**src/rtl/dual_port_mem.sv**
```systemverilog
// dual_port_mem
//   Synchronous simple-dual-port memory with one write port and one read port
//   on a single clock. It tracks which entries have been written since reset
//   and flags reads of entries that were never written. Reads take one cycle.
//   The data array itself is never reset; only the tracking state is.
//
// Ports
//   clk            single clock; all state updates on the rising edge
//   reset          asynchronous, active-high
//   data_in        write data
//   addr_write     write address
//   write          write enable
//   addr_read      read address
//   read           read enable
//   data_out       registered read data; holds its value when read=0
//   valid_out      one-cycle strobe: data_out was updated by a read on the last edge
//   err_unwritten  one-cycle strobe: the last read hit a never-written entry
//   fill_count     number of distinct entries written since reset (saturating)
module dual_port_mem #(
    parameter int DATA_BITS = 8,
    parameter int ADDR_BITS = 6
) (
    input  logic                 clk,
    input  logic                 reset,
    input  logic [DATA_BITS-1:0] data_in,
    input  logic [ADDR_BITS-1:0] addr_write,
    input  logic                 write,
    input  logic [ADDR_BITS-1:0] addr_read,
    input  logic                 read,
    output logic [DATA_BITS-1:0] data_out,
    output logic                 valid_out,
    output logic                 err_unwritten,
    output logic [ADDR_BITS:0]   fill_count
);

    localparam int                 DEPTH = 2 ** ADDR_BITS;
    localparam logic [ADDR_BITS:0] FULL  = (ADDR_BITS + 1)'(DEPTH);

    // The storage array is not reset.
    logic [DATA_BITS-1:0] mem_q [DEPTH];

    logic [DEPTH-1:0]     written_q,  written_d;
    logic [ADDR_BITS:0]   fill_q,     fill_d;
    logic [DATA_BITS-1:0] data_out_q, data_out_d;
    logic                 valid_q,    valid_d;
    logic                 err_q,      err_d;

    always_comb begin
        written_d  = written_q;
        fill_d     = fill_q;
        data_out_d = data_out_q;
        valid_d    = read;
        err_d      = 1'b0;

        if (write) begin
            written_d[addr_write] = 1'b1;
            // Count only first writes to an entry. The saturation guard is
            // defensive: distinct entries can never exceed DEPTH.
            if (!written_q[addr_write] && fill_q != FULL)
                fill_d = fill_q + 1'b1;
        end

        if (read) begin
            if (write && addr_write == addr_read) begin
                // Write-first bypass. This applies even when the write is the
                // entry's first, so no error is flagged.
                data_out_d = data_in;
            end else if (written_q[addr_read]) begin
                data_out_d = mem_q[addr_read];
            end else begin
                data_out_d = '0;
                err_d      = 1'b1;
            end
        end
    end

    always_ff @(posedge clk) begin
        if (write)
            mem_q[addr_write] <= data_in;
    end

    always_ff @(posedge clk or posedge reset) begin
        if (reset) begin
            written_q  <= '0;
            fill_q     <= '0;
            data_out_q <= '0;
            valid_q    <= 1'b0;
            err_q      <= 1'b0;
        end else begin
            written_q  <= written_d;
            fill_q     <= fill_d;
            data_out_q <= data_out_d;
            valid_q    <= valid_d;
            err_q      <= err_d;
        end
    end

    assign data_out      = data_out_q;
    assign valid_out     = valid_q;
    assign err_unwritten = err_q;
    assign fill_count    = fill_q;

endmodule

```
**config.mk**
```make
export PLATFORM = ihp-sg13g2
export DESIGN_NAME = dual_port_mem
export DESIGN_NICKNAME = d
export VERILOG_FILES = /design/src/rtl/dual_port_mem.sv
export SDC_FILE = /design/constraint.sdc
export NUM_CORES = 1
export LEC_CHECK = 0
export BUFFER_PORTS_ARGS = -buffer_cell sg13g2_buf_2
export CORE_MARGIN = 18
export CORE_UTILIZATION = 60
export CTS_BUF_LIST = sg13g2_buf_16
export CTS_CLUSTER_DIAMETER = 120
export CTS_CLUSTER_SIZE = 5
export DETAILED_ROUTE_END_ITERATION = 8
export GPL_TIMING_DRIVEN = 1
export PLACE_DENSITY = 0.79
export SLEW_MARGIN = 20
export SYNTH_ARGS = -nofsm -noshare
export SYNTH_HDL_FRONTEND = slang
export SYNTH_SLANG_ARGS = --single-unit
```
**constraint.sdc**
```tcl
create_clock -name clk -period 1.9 [get_ports clk]
set_input_delay 0.19 -clock clk [delete_from_list [all_inputs] [get_ports clk]]
set_output_delay 0.19 -clock clk [all_outputs]
set_load 0.01 [all_outputs]
```
# Word-level counts from Yosys, hierarchy flattened
# Memory sizes are Yosys's and may differ from the RTL's.
# Cells that the tools add are included.
[totals]
regBits = 81
ramBits = 512
inputBits = 24
output_inout_bits = 17
wordCells = 31
memories = 1
[classes]
addsub = 1
magnitude_cmp = 3
eq_ne = 2
mux = 13
bitwise = 1
n_reduce_logical = 5
[mem_list]
columns = ["name", "words", "width", "read_ports", "rd_ports_with_merged_regs", "wr", "line", "rtl"]
rows = [
  ["mem_q", 64, 8, 1, 0, 1, "40", "logic [DATA_BITS-1:0] mem_q [DEPTH];"],
]
[op_table]
columns = ["cell", "count"]
rows = [
  ["64-bit bitwise OR", 1],
  ["8-bit two-way mux", 2],
  ["6-bit by 7-bit less-than comparator with 1-bit output (second input constant)", 2],
  ["1-bit binary-select mux with 6-bit select", 2],
  ["1-bit two-way mux", 8],
  ["7-bit by 1-bit adder with 7-bit output (second input constant)", 1],
  ["7-bit inequality test (second input constant)", 1],
  ["1-bit demux with 6-bit select", 1],
  ["6-bit equality test", 1],
  ["6-bit by 1-bit >= comparator with 1-bit output (second input constant)", 1],
  ["1-bit logical AND", 3],
  ["2-bit AND reduction", 1],
  ["1-bit logical NOT", 1],
]

# Depth between registers and ports, before layout
# Gate-level depths: netlist of run 1.
[logic_depth]
ltp_word = 5
depth_mapped = 12
depth_no_buf = 7

# Least setup slack after synthesis of run 1
# No wires, ideal clock.
[synth_path]
path_kind = "input to register"
from = "in addr_write[1]"
to = "reg fill_q[4] (netlist: fill_count[4])"
setup_ns = 0.124
arrival_ns = 1.325
t_required_ns = 1.776
setup_slack_ns = 0.451
path_stages = 10
n_path_buf = 3
cell_sequence = "buf_16 -> buf_16 -> mux4_1 -> a22oi_1 -> a21oi_2 -> nor4_2 -> and4_1 -> buf_8 -> nand4_1 -> xnor2_1"
[synth_between]
elab_chain_cells = 5
[synth_rtl]
columns = ["item", "line", "rtl"]
rows = [
  ["start: declaration", "26", "input logic [ADDR_BITS-1:0] addr_write,"],
  ["1-bit binary-select mux with 6-bit select", "59", "if (!written_q[addr_write] && fill_q != FULL)"],
  ["1-bit two-way mux (implied by the code)", "59", ""],
  ["1-bit logical NOT", "59", ""],
  ["1-bit logical AND", "59", ""],
  ["2-bit AND reduction (no line)", "--", ""],
  ["end signal: assignment", "91", "fill_q <= fill_d;"],
  ["end: declaration", "43", "logic [ADDR_BITS:0] fill_q, fill_d;"],
]
# No other way between the ends. The select of a mux whose other input is x is not followed.
# A chain may end at the register's enable or synchronous reset.

# Final worst setup path of run 1
[layout_path]
from = "in addr_write[4]"
to = "mem mem_q[2][2]"
[layout_lines]
columns = ["item", "line"]
rows = [
  ["end: declaration", "40"],
]
# Straight into the memory's write port.

==> results of run 1 <==
## where the power goes
part           switching (mW)  total, mW  internal [mW]
Clock                    4.98       18.5           13.5
Combinational            1.26       2.94           1.68
Sequential              0.758       20.0           19.2
Total                    7.00       41.4           34.4
## worst max-delay path by stage
stage | start | end | slack, ns | depth (start not counted)
2_1_floorplan | reset | data_out[0]$_DFFE_PP0P_ | 0.1 | 1
3_3_place_gp | addr_read[2] | data_out[1]$_DFFE_PP0P_ | 0.11 | 10
3_5_place_dp | addr_write[2] | fill_count[6]$_DFFE_PP0P_ | 0.05 | 9
4_1_cts | written_q[7]$_DFFE_PP0P_ | fill_count[6]$_DFFE_PP0P_ | 0.31 | 7
5_1_grt | addr_write[4] | mem_q[2][3]$_DFFE_PP_ | 0.17 | 7
6_report | addr_write[4] | mem_q[2][2]$_DFFE_PP_ | 0.11 | 7
## sequential cells by signal (all words and copies together), names as in the netlist
register	flops
data_out	8
err_unwritten	1
fill_count	7
mem_q	512
valid_out	1
written_q	64
## routing by layer
layer / vias up / routed length [µm]
Metal5: - / 171
Metal4: 22 / 5860
Metal3: 678 / 46200
Metal2: 8943 / 54600
Metal1: 9095 / -
## worst reg2reg max path, stage delays in order (launching register included)
cell	delay, ns
dfrbpq_1	0.21
mux4_1	0.23
a221oi_1	0.20
a21oi_2	0.07
nor4_2	0.14
and4_1	0.34
nand4_1	0.21
xnor2_1	0.13
## cell families after synthesis
group,Yosys count,synth area share [%]
and+or+nand+nor,339,5.80
muxes,715,29.9
buffers and inverters,244,5.32
other,1,0.0140
AOI/OAI and AO/OA,117,2.33
DFF,593,56.2
xor gates and xnor gates,13,0.365
## through the flow
stage | setup slack, ns | util, % | instance area (µm²)
after global routing | 0.172 | 75.5 | 64400
after floorplan | 0.0975 | - | 55400
final | 0.113 | 75.5 | 64400
after detailed placement | 0.0501 | 66.0 | 56200
after global placement | 0.114 | 66.0 | 56200
after CTS | 0.312 | 75.4 | 64300
## what timing repair did
action                                 in CTS  in global routing
endpoints found under the hold margin       1                 11
setup endpoints to repair                   0                  0
hold buffers                                1                  6
## final cells by class
cell class	instances	area [µm²]
repair buffers	372	3590
clock buffers	177	8030
clock inverters	1	7.26
flip-flops and latches	593	29100
tie cells	512	3720
multi-input cells	1184	19900
inverters	19	109
fillers	2970	20900
## synth_stat cells, types with 4 or more instances
cell      number
nor2b_1        9
buf_2         87
nand4_1       16
xnor2_1        9
nor2_1       103
a22oi_1       37
mux2_1       590
buf_1         86
mux4_1       125
nand2b_1      20
a221oi_1      11
xor2_1         4
buf_16         8
o21ai_1       40
nor2_2         4
nor3_1        23
and2_1        15
buf_8         25
nor4_1        13
dfrbpq_1     593
buf_4         19
nand3b_1       7
inv_1         16
nand2_1       24
nand3_1       30
a21oi_1       25
or2_1         63
==> reports/results.tsv, run 1 <==
stage	metric	value	unit
floorplan	die area	0.109	mm²
pwr	Pwr Total	41.4	mW
global_routing	GR Layer Usage Metal3	20.1	%
global_routing	Most Used Layer, Global Route	Metal2	
logic_synthesis	share of the synthesized area in the top cell type	56.2	%
floorplan	starting density of the core	60.6	%
layout	share of cells above drive strength 1	12.6	%
sta	Fin. Hold Viols	0	
logic_synthesis	post-synth cell types	39	
floorplan	# Taps	0	
status	failing checks	fanout limit	
logic_synthesis	synthesized area	0.0517	mm²
placement	routability cong.	0.536	
sta	min Tclk post-route	1.79	ns
min_path	Hold Crit Class	input port to register	
placement	Port Buf Inserts	40	
global_routing	largest net degree at the start of global routing	17	
flow_run	Max-cap violations	0	
route	Antenna Nets Post-Route	0	
global_routing	Metal4 Resource Use GR	0.994	%
clock_network	CTS clock-pin slew for the worst setup and hold paths	0.02	ns
logic_synthesis	Post-Syn Instances	2022	
route	DRT Wirelength	107000	µm
placement	HPWL after detailed placement	75900	µm
sta	Slew Viols, Final	0	
floorplan	Core ar.	0.0852	mm²
route	TritonRoute pass-1 iters	5	
clock_network	Skew-Pair Late Insertion Delay	0.42	ns
global_routing	first-pass GRT wire length	158000	µm
min_path	source of the worst hold timing path	data_in[6]	
setup_path	Slowest cell on crit path	dlygate4sd3_1	
route	DRT iter0 DRCs	1200	
floorplan	Die Wd	329	µm
floorplan	Ports	41	
clock_network	post-CTS resize count	0	
clock_network	Root Buffer	buf_16	
logic_synthesis	Synth warnings	1	
setup_path	Max FO, Critical Path	8	
sta	Slew Limit Headroom	82.7	%
global_routing	vias in the first global route	19700	
sta	period utilization	94.0	%
pwr	VDD IR max	13.3	mV
setup_path	cell count of the worst reg-to-reg path	7	
clock_network	H-tree levels	5	
route	via count	18700	
logic_synthesis	top post-synthesis cells by area	dfrbpq_1, mux2_1, mux4_1	
status	status	finished, violations left	
logic_synthesis	post-synth top area cell	dfrbpq_1	
clock_network	CTS buffer count	168	
setup_path	critical-path cell list	dlygate4sd3_1 > buf_2 > nor3_2 > dlygate4sd3_1 > nand3_1 > buf_1 > mux2_1	
global_routing	initial antenna violation count	0	
global_routing	GRT Total Usage	12.8	%
setup_path	CP endpoint kind	register	
clock_network	CTS tree	done	
setup_path	critical path class	input port to register	
floorplan	FP Rows	77	
clock_network	CTS Sinks	593	
layout	ANT cells	0	
pwr	pwr/cell area	644	mW/mm²
setup_path	Setup crit start kind	input port	
sta	Fmax	0.560	GHz
logic_synthesis	Seq/Total Area, Yosys	56.2	%
sta	setup TNS	0	ns
setup_path	Max stage delay on crit path	0.46	ns
pwr	Leak	1910	nW
layout	Area growth syn-to-layout	24.6	%
global_routing	GR Util Metal2	31.4	%
sta	worst slew pin tran	0.434	ns
setup_path	Worst EP arrival	2.07	ns
clock_network	worst-case clock buffer depth	4	
min_path	Hold Path End	mem_q[32][6]$_DFFE_PP_	
sta	Final setup violation count	0	
logic_synthesis	register bit count reported by yosys	593	
floorplan	Die Y	329	µm
sta	max-fanout violation count	1	
route	drt wl/cell	37.4	µm
setup_path	Worst Path Buf+Inv	4	
global_routing	grt ovf	0	
sta	RSZ-0062 raised after global routing	no	
sta	WHS	0.0925	ns
setup_path	Reg2Reg Setup Slack	0.27	ns
route	via/cell ratio	6.56	
route	final routed DRC violation total	0	
placement	placed cells	2673	
setup_path	RR Startpoint	written_q[63]$_DFFE_PP0P_	
setup_path	Top cell by count, worst path	dlygate4sd3_1	
layout	most common cell after layout, fill and taps aside	dfrbpq_1	
clock_network	postcts setup bufs	0	
setup_path	CP delay by family, top	buffers and inverters	
sta	Clock Skews	0.0423	ns
layout	post-route insts no fill	2858	
layout	most frequent cells in the layout	dfrbpq_1, mux2_1, tiehi, buf_1, buf_16	
min_path	WHS Path Cells	2	
logic_synthesis	Mean Syn Cell Area	25.6	µm²
setup_path	reg2reg end	fill_count[4]$_DFFE_PP0P_	
setup_path	WP data required	2.18	ns
logic_synthesis	Main synth FF type	dfrbpq_1	
layout	Nets	2874	
(Power assumes the default switching activity.)
==> inputs of run 2 (changes only) <==
- CORE_UTILIZATION: 60 -> 34
- PLACE_DENSITY: 0.79 -> 0.49
- SETUP_SLACK_MARGIN: default -> 0.02
==> reports/results.tsv, run 2 (synthesis gave the netlist of run 1 again) <==
stage	metric	value	unit	change
status	status	finished, violations left		
status	failing checks	fanout limit		
global_routing	initial antenna violation count	1		+1
route	Metal4 WL	1920	µm	-67%
global_routing	largest net degree at the start of global routing	17		unchanged
layout	most frequent cells in the layout	dfrbpq_1, mux2_1, tiehi, buf_1, buf_16		
layout	flip-flop count of the largest register after layout	512		unchanged
sta	Final setup violation count	0		unchanged
global_routing	first-pass GRT wire length	166000	µm	+4.8%
placement	Placed Area	0.0563	mm²	+0.13%
sta	worst slew pin tran	0.370	ns	-0.0642 ns
global_routing	vias in the first global route	19800		+0.21%
clock_network	post-CTS resize count	0		unchanged
sta	Slew Limit Headroom	85.3	%	+2.6 points
layout	Area growth syn-to-layout	24.6	%	about the same
floorplan	Die Wd	426	µm	+29%
route	via count	17600		-5.9%
global_routing	GRT Total Usage	8.16	%	-4.7 points
setup_path	Setup crit start kind	input port		
setup_path	Slowest cell on crit path	buf_1		
sta	min Tclk post-route	1.77	ns	-0.0180 ns
layout	Biggest register	mem_q		
placement	HPWL after detailed placement	85500	µm	+13%
clock_network	CTS buffer count	168		unchanged
floorplan	Ports	41		unchanged
placement	routability cong.	0.486		-9.4%
layout	Nets	2885		+0.38%
route	via/cell ratio	6.14		-6.3%
clock_network	CTS tree	done		
sta	Fmax	0.565	GHz	+1.0%
flow_run	Max-cap violations	0		unchanged
floorplan	Core ar.	0.150	mm²	+76%
layout	share of cells above drive strength 1	12.9	%	+0.30 points
floorplan	FP Rows	102		+32%
route	TritonRoute pass-1 iters	5		unchanged
route	DRT iter0 DRCs	761		-37%
min_path	Hold Crit Class	input port to register		
route	DRT Wirelength	114000	µm	+6.9%
sta	Clock Skews	0.00858	ns	-0.0338 ns
setup_path	Max FO, Critical Path	8		unchanged
clock_network	Skew-Pair Late Insertion Delay	0.40	ns	-0.02 ns
setup_path	Worst Path Buf+Inv	5		+1
floorplan	# Taps	0		unchanged
pwr	pwr/cell area	644	mW/mm²	about the same
setup_path	CP endpoint kind	register		
clock_network	Root Buffer	buf_16		
route	Antenna Nets Post-Route	0		unchanged
pwr	Pwr Total	41.4	mW	about the same
pwr	Leak	5870	nW	+210%
pwr	VDD IR max	12.6	mV	-5.0%
clock_network	CTS Sinks	593		unchanged
clock_network	CTS clock-pin slew for the worst setup and hold paths	0.02	ns	about the same
floorplan	starting density of the core	34.4	%	-26 points
setup_path	Max stage delay on crit path	0.26	ns	-0.20 ns
sta	period utilization	93.1	%	-0.95 points
setup_path	critical-path cell list	buf_2 > buf_8 > buf_1 > buf_1 > buf_8 > mux4_1 > mux2_1 > or2_1 > nand3_1 > nand3_1 > nand2_1 > o21ai_1		
sta	Fin. Hold Viols	0		unchanged
setup_path	critical path class	input port to register		
floorplan	die area	0.181	mm²	+67%
sta	RSZ-0062 raised after global routing	no		
clock_network	worst-case clock buffer depth	4		unchanged
global_routing	grt ovf	0		unchanged
layout	most common cell after layout, fill and taps aside	dfrbpq_1		
setup_path	CP delay by family, top	buffers and inverters		
setup_path	Worst EP arrival	2.05	ns	-0.02 ns
layout	ANT cells	0		unchanged
setup_path	WP data required	2.18	ns	about the same
sta	Slew Viols, Final	0		unchanged
placement	Port Buf Inserts	40		unchanged
clock_network	H-tree levels	5		unchanged
route	WL Metal3	55700	µm	+21%
route	final routed DRC violation total	0		unchanged
sta	max-fanout violation count	1		unchanged
layout	final instance area	0.0644	mm²	about the same
floorplan	Die Y	426	µm	+29%
route	drt wl/cell	39.8	µm	+6.4%
route	DRT Metal2 WL	56600	µm	+3.6%
## run 2: cell types whose count changed in the layout (fill, tap and decap cells not counted), sizes merged
cell	previous run	this run
buf	542	557
dlygate4sd3	7	3
inv	20	21
## run 2: timing repair
item	CTS	global route
hold endpoints to repair	2	3
setup buffers	0	0
hold buffers	2	1
## run 2: worst paths after layout
path / from / endpoint / slack [ns] / depth (start not counted)
max: addr_read[2] / data_out[5]$_DFFE_PP0P_ / 0.13 / 12
min: data_in[5] / mem_q[47][5]$_DFFE_PP_ / 0.07 / 2
max reg2reg: written_q[61]$_DFFE_PP0P_ / fill_count[4]$_DFFE_PP0P_ / 0.28 / 7
min reg2reg: fill_count[2]$_DFFE_PP0P_ / fill_count[2]$_DFFE_PP0P_ / 0.30 / 1
max in group asynchronous: reset / written_q[61]$_DFFE_PP0P_ / 1.10 / 4
min in group asynchronous: reset / valid_out$_DFF_PP0_ / 0.30 / 2
## run 2: layer usage
| layer | up-vias | part of all wire [%] | track usage (%) |
|---|---|---|---|
| Metal2 | 8275 | 50 | 18.4 |
| Metal1 | 9129 | - | - |
| Metal4 | 0 | 1.7 | 0.0754 |
| Metal5 | - | 0 | 0 |
| Metal3 | 228 | 49 | 14.5 |
## run 2: stage by stage
| stage | hold WS, ns | setup slack (ns) | cells | util, % | setup TNS [ns] |
|---|---|---|---|---|---|
| 2_1_floorplan | 0.222 | 0.0975 | 2533 | - | 0 |
| 3_3_place_gp | 0.285 | -0.0414 | 2687 | 37.5 | -0.0881 |
| 3_5_place_dp | 0.293 | -0.320 | 2688 | 37.5 | -1.92 |
| 4_1_cts | 0.00107 | 0.174 | 2869 | 42.9 | 0 |
| 5_1_grt | 0.000523 | 0.0940 | 2870 | 42.9 | 0 |
| 6_report | 0.0732 | 0.131 | 2870 | 42.9 | 0 |
## run 2: cell type report
| class | count | area, µm² |
|---|---|---|
| fill | 8512 | 85700 |
| sequential | 593 | 29100 |
| multi-input combinational | 1184 | 19900 |
| clock buffer | 177 | 8030 |
| tie | 512 | 3720 |
| timing repair buffer | 383 | 3600 |
| inverter | 19 | 109 |
| clock inverter | 2 | 10.9 |
## run 2: report_power, final
part | internal [mW] | switching (mW) | total (mW)
Sequential | 19.2 | 0.689 | 19.9
Clock | 13.5 | 5.04 | 18.6
Combinational | 1.68 | 1.26 | 2.94
Total | 34.4 | 6.99 | 41.4
==> inputs of run 3 (changes only) <==
- PLACE_DENSITY: 0.49 -> 0.57
==> reports/results.tsv, run 3 (synthesis gave the netlist of run 1 again) <==
stage	metric	value	unit	change
sta	Final setup violation count	0		unchanged
route	WL Metal3	54500	µm	-2.1%
sta	min Tclk post-route	1.72	ns	-0.0476 ns
clock_network	CTS Sinks	593		unchanged
clock_network	CTS tree	done		
pwr	VDD IR max	17.8	mV	+41%
pwr	Seq pwr share	48.2	%	about the same
layout	fillers	8494		-0.21%
status	status	finished, violations left		
route	via/cell ratio	6.24		+1.6%
flow_run	Max-cap violations	0		unchanged
layout	Biggest register	mem_q		
clock_network	Root Buffer	buf_16		
route	Antenna Nets Post-Route	0		unchanged
sta	Fmax	0.581	GHz	+2.8%
layout	most frequent cells in the layout	dfrbpq_1, mux2_1, tiehi, buf_1, buf_16		
min_path	Hold Crit Class	input port to register		
placement	HPWL after detailed placement	84000	µm	-1.7%
pwr	Psw	7.03	mW	+0.53%
floorplan	starting density of the core	34.4	%	unchanged
floorplan	# Taps	0		unchanged
sta	setup TNS	0	ns	unchanged
clock_network	CTS buffer count	168		unchanged
layout	share of cells above drive strength 1	12.5	%	-0.38 points
status	failing checks	fanout limit		
floorplan	FP Rows	102		unchanged
setup_path	Max FO, Critical Path	8		unchanged
route	final routed DRC violation total	0		unchanged
layout	fin util	42.8	%	-0.063 points
sta	Fin. Hold Viols	0		unchanged
global_routing	grt ovf	0		unchanged
floorplan	Ports	41		unchanged
floorplan	die area	0.181	mm²	unchanged
placement	Port Buf Inserts	40		unchanged
route	highest routed layer	Metal5		
pwr	clock power share	44.7	%	about the same
setup_path	WP data required	2.17	ns	about the same
sta	max-fanout violation count	1		unchanged
pwr	Pwr Total	41.5	mW	about the same
route	via count	17900		+1.3%
setup_path	CP endpoint kind	register		
sta	RSZ-0062 raised after global routing	no		
clock_network	cts hold-fix bufs	1		-1
placement	placed cells	2679		-0.33%
setup_path	Reg2Reg Setup Slack	0.37	ns	+0.09 ns
route	DRT Wirelength	112000	µm	-1.5%
sta	Slew Limit Headroom	80.4	%	-4.9 points
clock_network	post-CTS resize count	0		unchanged
route	DRT Metal2 WL	55500	µm	-1.9%
floorplan	Die Wd	426	µm	unchanged
clock_network	postcts setup bufs	0		unchanged
clock_network	Skew-Pair Late Insertion Delay	0.42	ns	+0.02 ns
global_routing	largest net degree at the start of global routing	17		unchanged
sta	period utilization	90.6	%	-2.5 points
layout	ANT cells	0		unchanged
pwr	pwr/cell area	645	mW/mm²	+0.21%
clock_network	worst-case clock buffer depth	4		unchanged
sta	Slew Viols, Final	0		unchanged
sta	worst slew pin tran	0.492	ns	+0.123 ns
route	drt wl/cell	39.3	µm	-1.2%
layout	Nets	2877		-0.28%
route	DRT iter0 DRCs	966		+27%
pwr	Sw Share	17.0	%	+0.079 points
layout	flip-flop count of the largest register after layout	512		unchanged
layout	post-route insts no fill	2861		-0.31%
pwr	Comb pwr share	7.1	%	about the same
floorplan	Die Y	426	µm	unchanged
layout	Area growth syn-to-layout	24.4	%	
setup_path	Setup crit start kind	input port		
global_routing	GRT Total Usage	7.98	%	-0.18 points
layout	most common cell after layout, fill and taps aside	dfrbpq_1		
clock_network	CTS clock-pin slew for the worst setup and hold paths	0.02	ns	about the same
global_routing	vias in the first global route	19800		-0.030%
global_routing	first-pass GRT wire length	163000	µm	-1.7%
pwr	Leak	5880	nW	+0.15%
setup_path	Worst EP arrival	1.99	ns	-0.06 ns
clock_network	H-tree levels	5		unchanged
pwr	cell-internal power	34.4	mW	about the same
floorplan	Core ar.	0.150	mm²	unchanged
route	TritonRoute pass-1 iters	5		unchanged
placement	routability cong.	0.489		+0.64%
route	Metal4 WL	2210	µm	+15%
global_routing	initial antenna violation count	1		unchanged
sta	WHS	0.102	ns	+0.0289 ns
setup_path	critical path class	input port to register		
sta	Clock Skews	0.0314	ns	+0.0228 ns
==> run 3: cell count changes in the layout (fill, tap and decap cells not counted) <==
cell and delta:
dlygate4sd3_1 +1, inv_1 -2, inv_2 +1, buf_4 -10
buf_16 +1, buf_1 +4, buf_2 -4
==> run 3: routing by layer <==
layer	track usage, %	up-vias
Metal1	-	9103
Metal2	17.9	8424
Metal3	14.2	303
Metal4	0.0846	26
Metal5	0.0296	-
==> run 3: through the flow <==
step	area, µm²	setup slack (ns)
final	64300	0.179
after global routing	64300	0.107
after CTS	64200	0.213
after detailed placement	56200	-0.238
after global placement	56200	-0.0457
after floorplan	55400	0.0975
==> run 3: layout make-up <==
| cell class | instances | area (µm²) | area share, % |
|---|---|---|---|
| multi-input combinational | 1184 | 19900 | 30.9 |
| timing repair buffer | 375 | 3510 | 5.46 |
| tie | 512 | 3720 | 5.78 |
| sequential | 593 | 29100 | 45.2 |
| inverter | 19 | 109 | 0.169 |
| clock buffer | 177 | 8030 | 12.5 |
| clock inverter | 1 | 7.26 | 0.0113 |
==> run 3: worst paths after layout <==
check                                           from                   endpoint  depth (start not counted)
setup / recovery                        addr_read[0]    data_out[5]$_DFFE_PP0P_                         11
hold / removal                            data_in[2]     mem_q[38][2]$_DFFE_PP_                          2
setup reg to reg           written_q[61]$_DFFE_PP0P_  fill_count[4]$_DFFE_PP0P_                          7
hold reg to reg            fill_count[6]$_DFFE_PP0P_  fill_count[6]$_DFFE_PP0P_                          1
max in group asynchronous                      reset  written_q[45]$_DFFE_PP0P_                          4
min in group asynchronous                      reset   written_q[0]$_DFFE_PP0P_                          2
==> run 3: worst max-delay path: stages <==
cell,delay (ns)
buf_2,0.15
buf_8,0.11
buf_1,0.22
buf_2,0.23
buf_2,0.18
mux4_1,0.19
mux2_1,0.21
o21ai_1,0.15
nand3_1,0.21
nand2_1,0.08
o21ai_1,0.07
==> run 3: power groups by stage <==
| stage | sequential, mW | clock, mW | combinational, mW |
|---|---|---|---|
| global route | 20.1 | 19.2 | 3.20 |
| floorplan | 19.8 | 0 | 2.24 |
| finish | 20.0 | 18.6 | 2.94 |
| global placement | 20.0 | 0 | 2.87 |
| detailed placement | 20.1 | 0 | 2.91 |
| CTS | 20.0 | 18.6 | 2.94 |
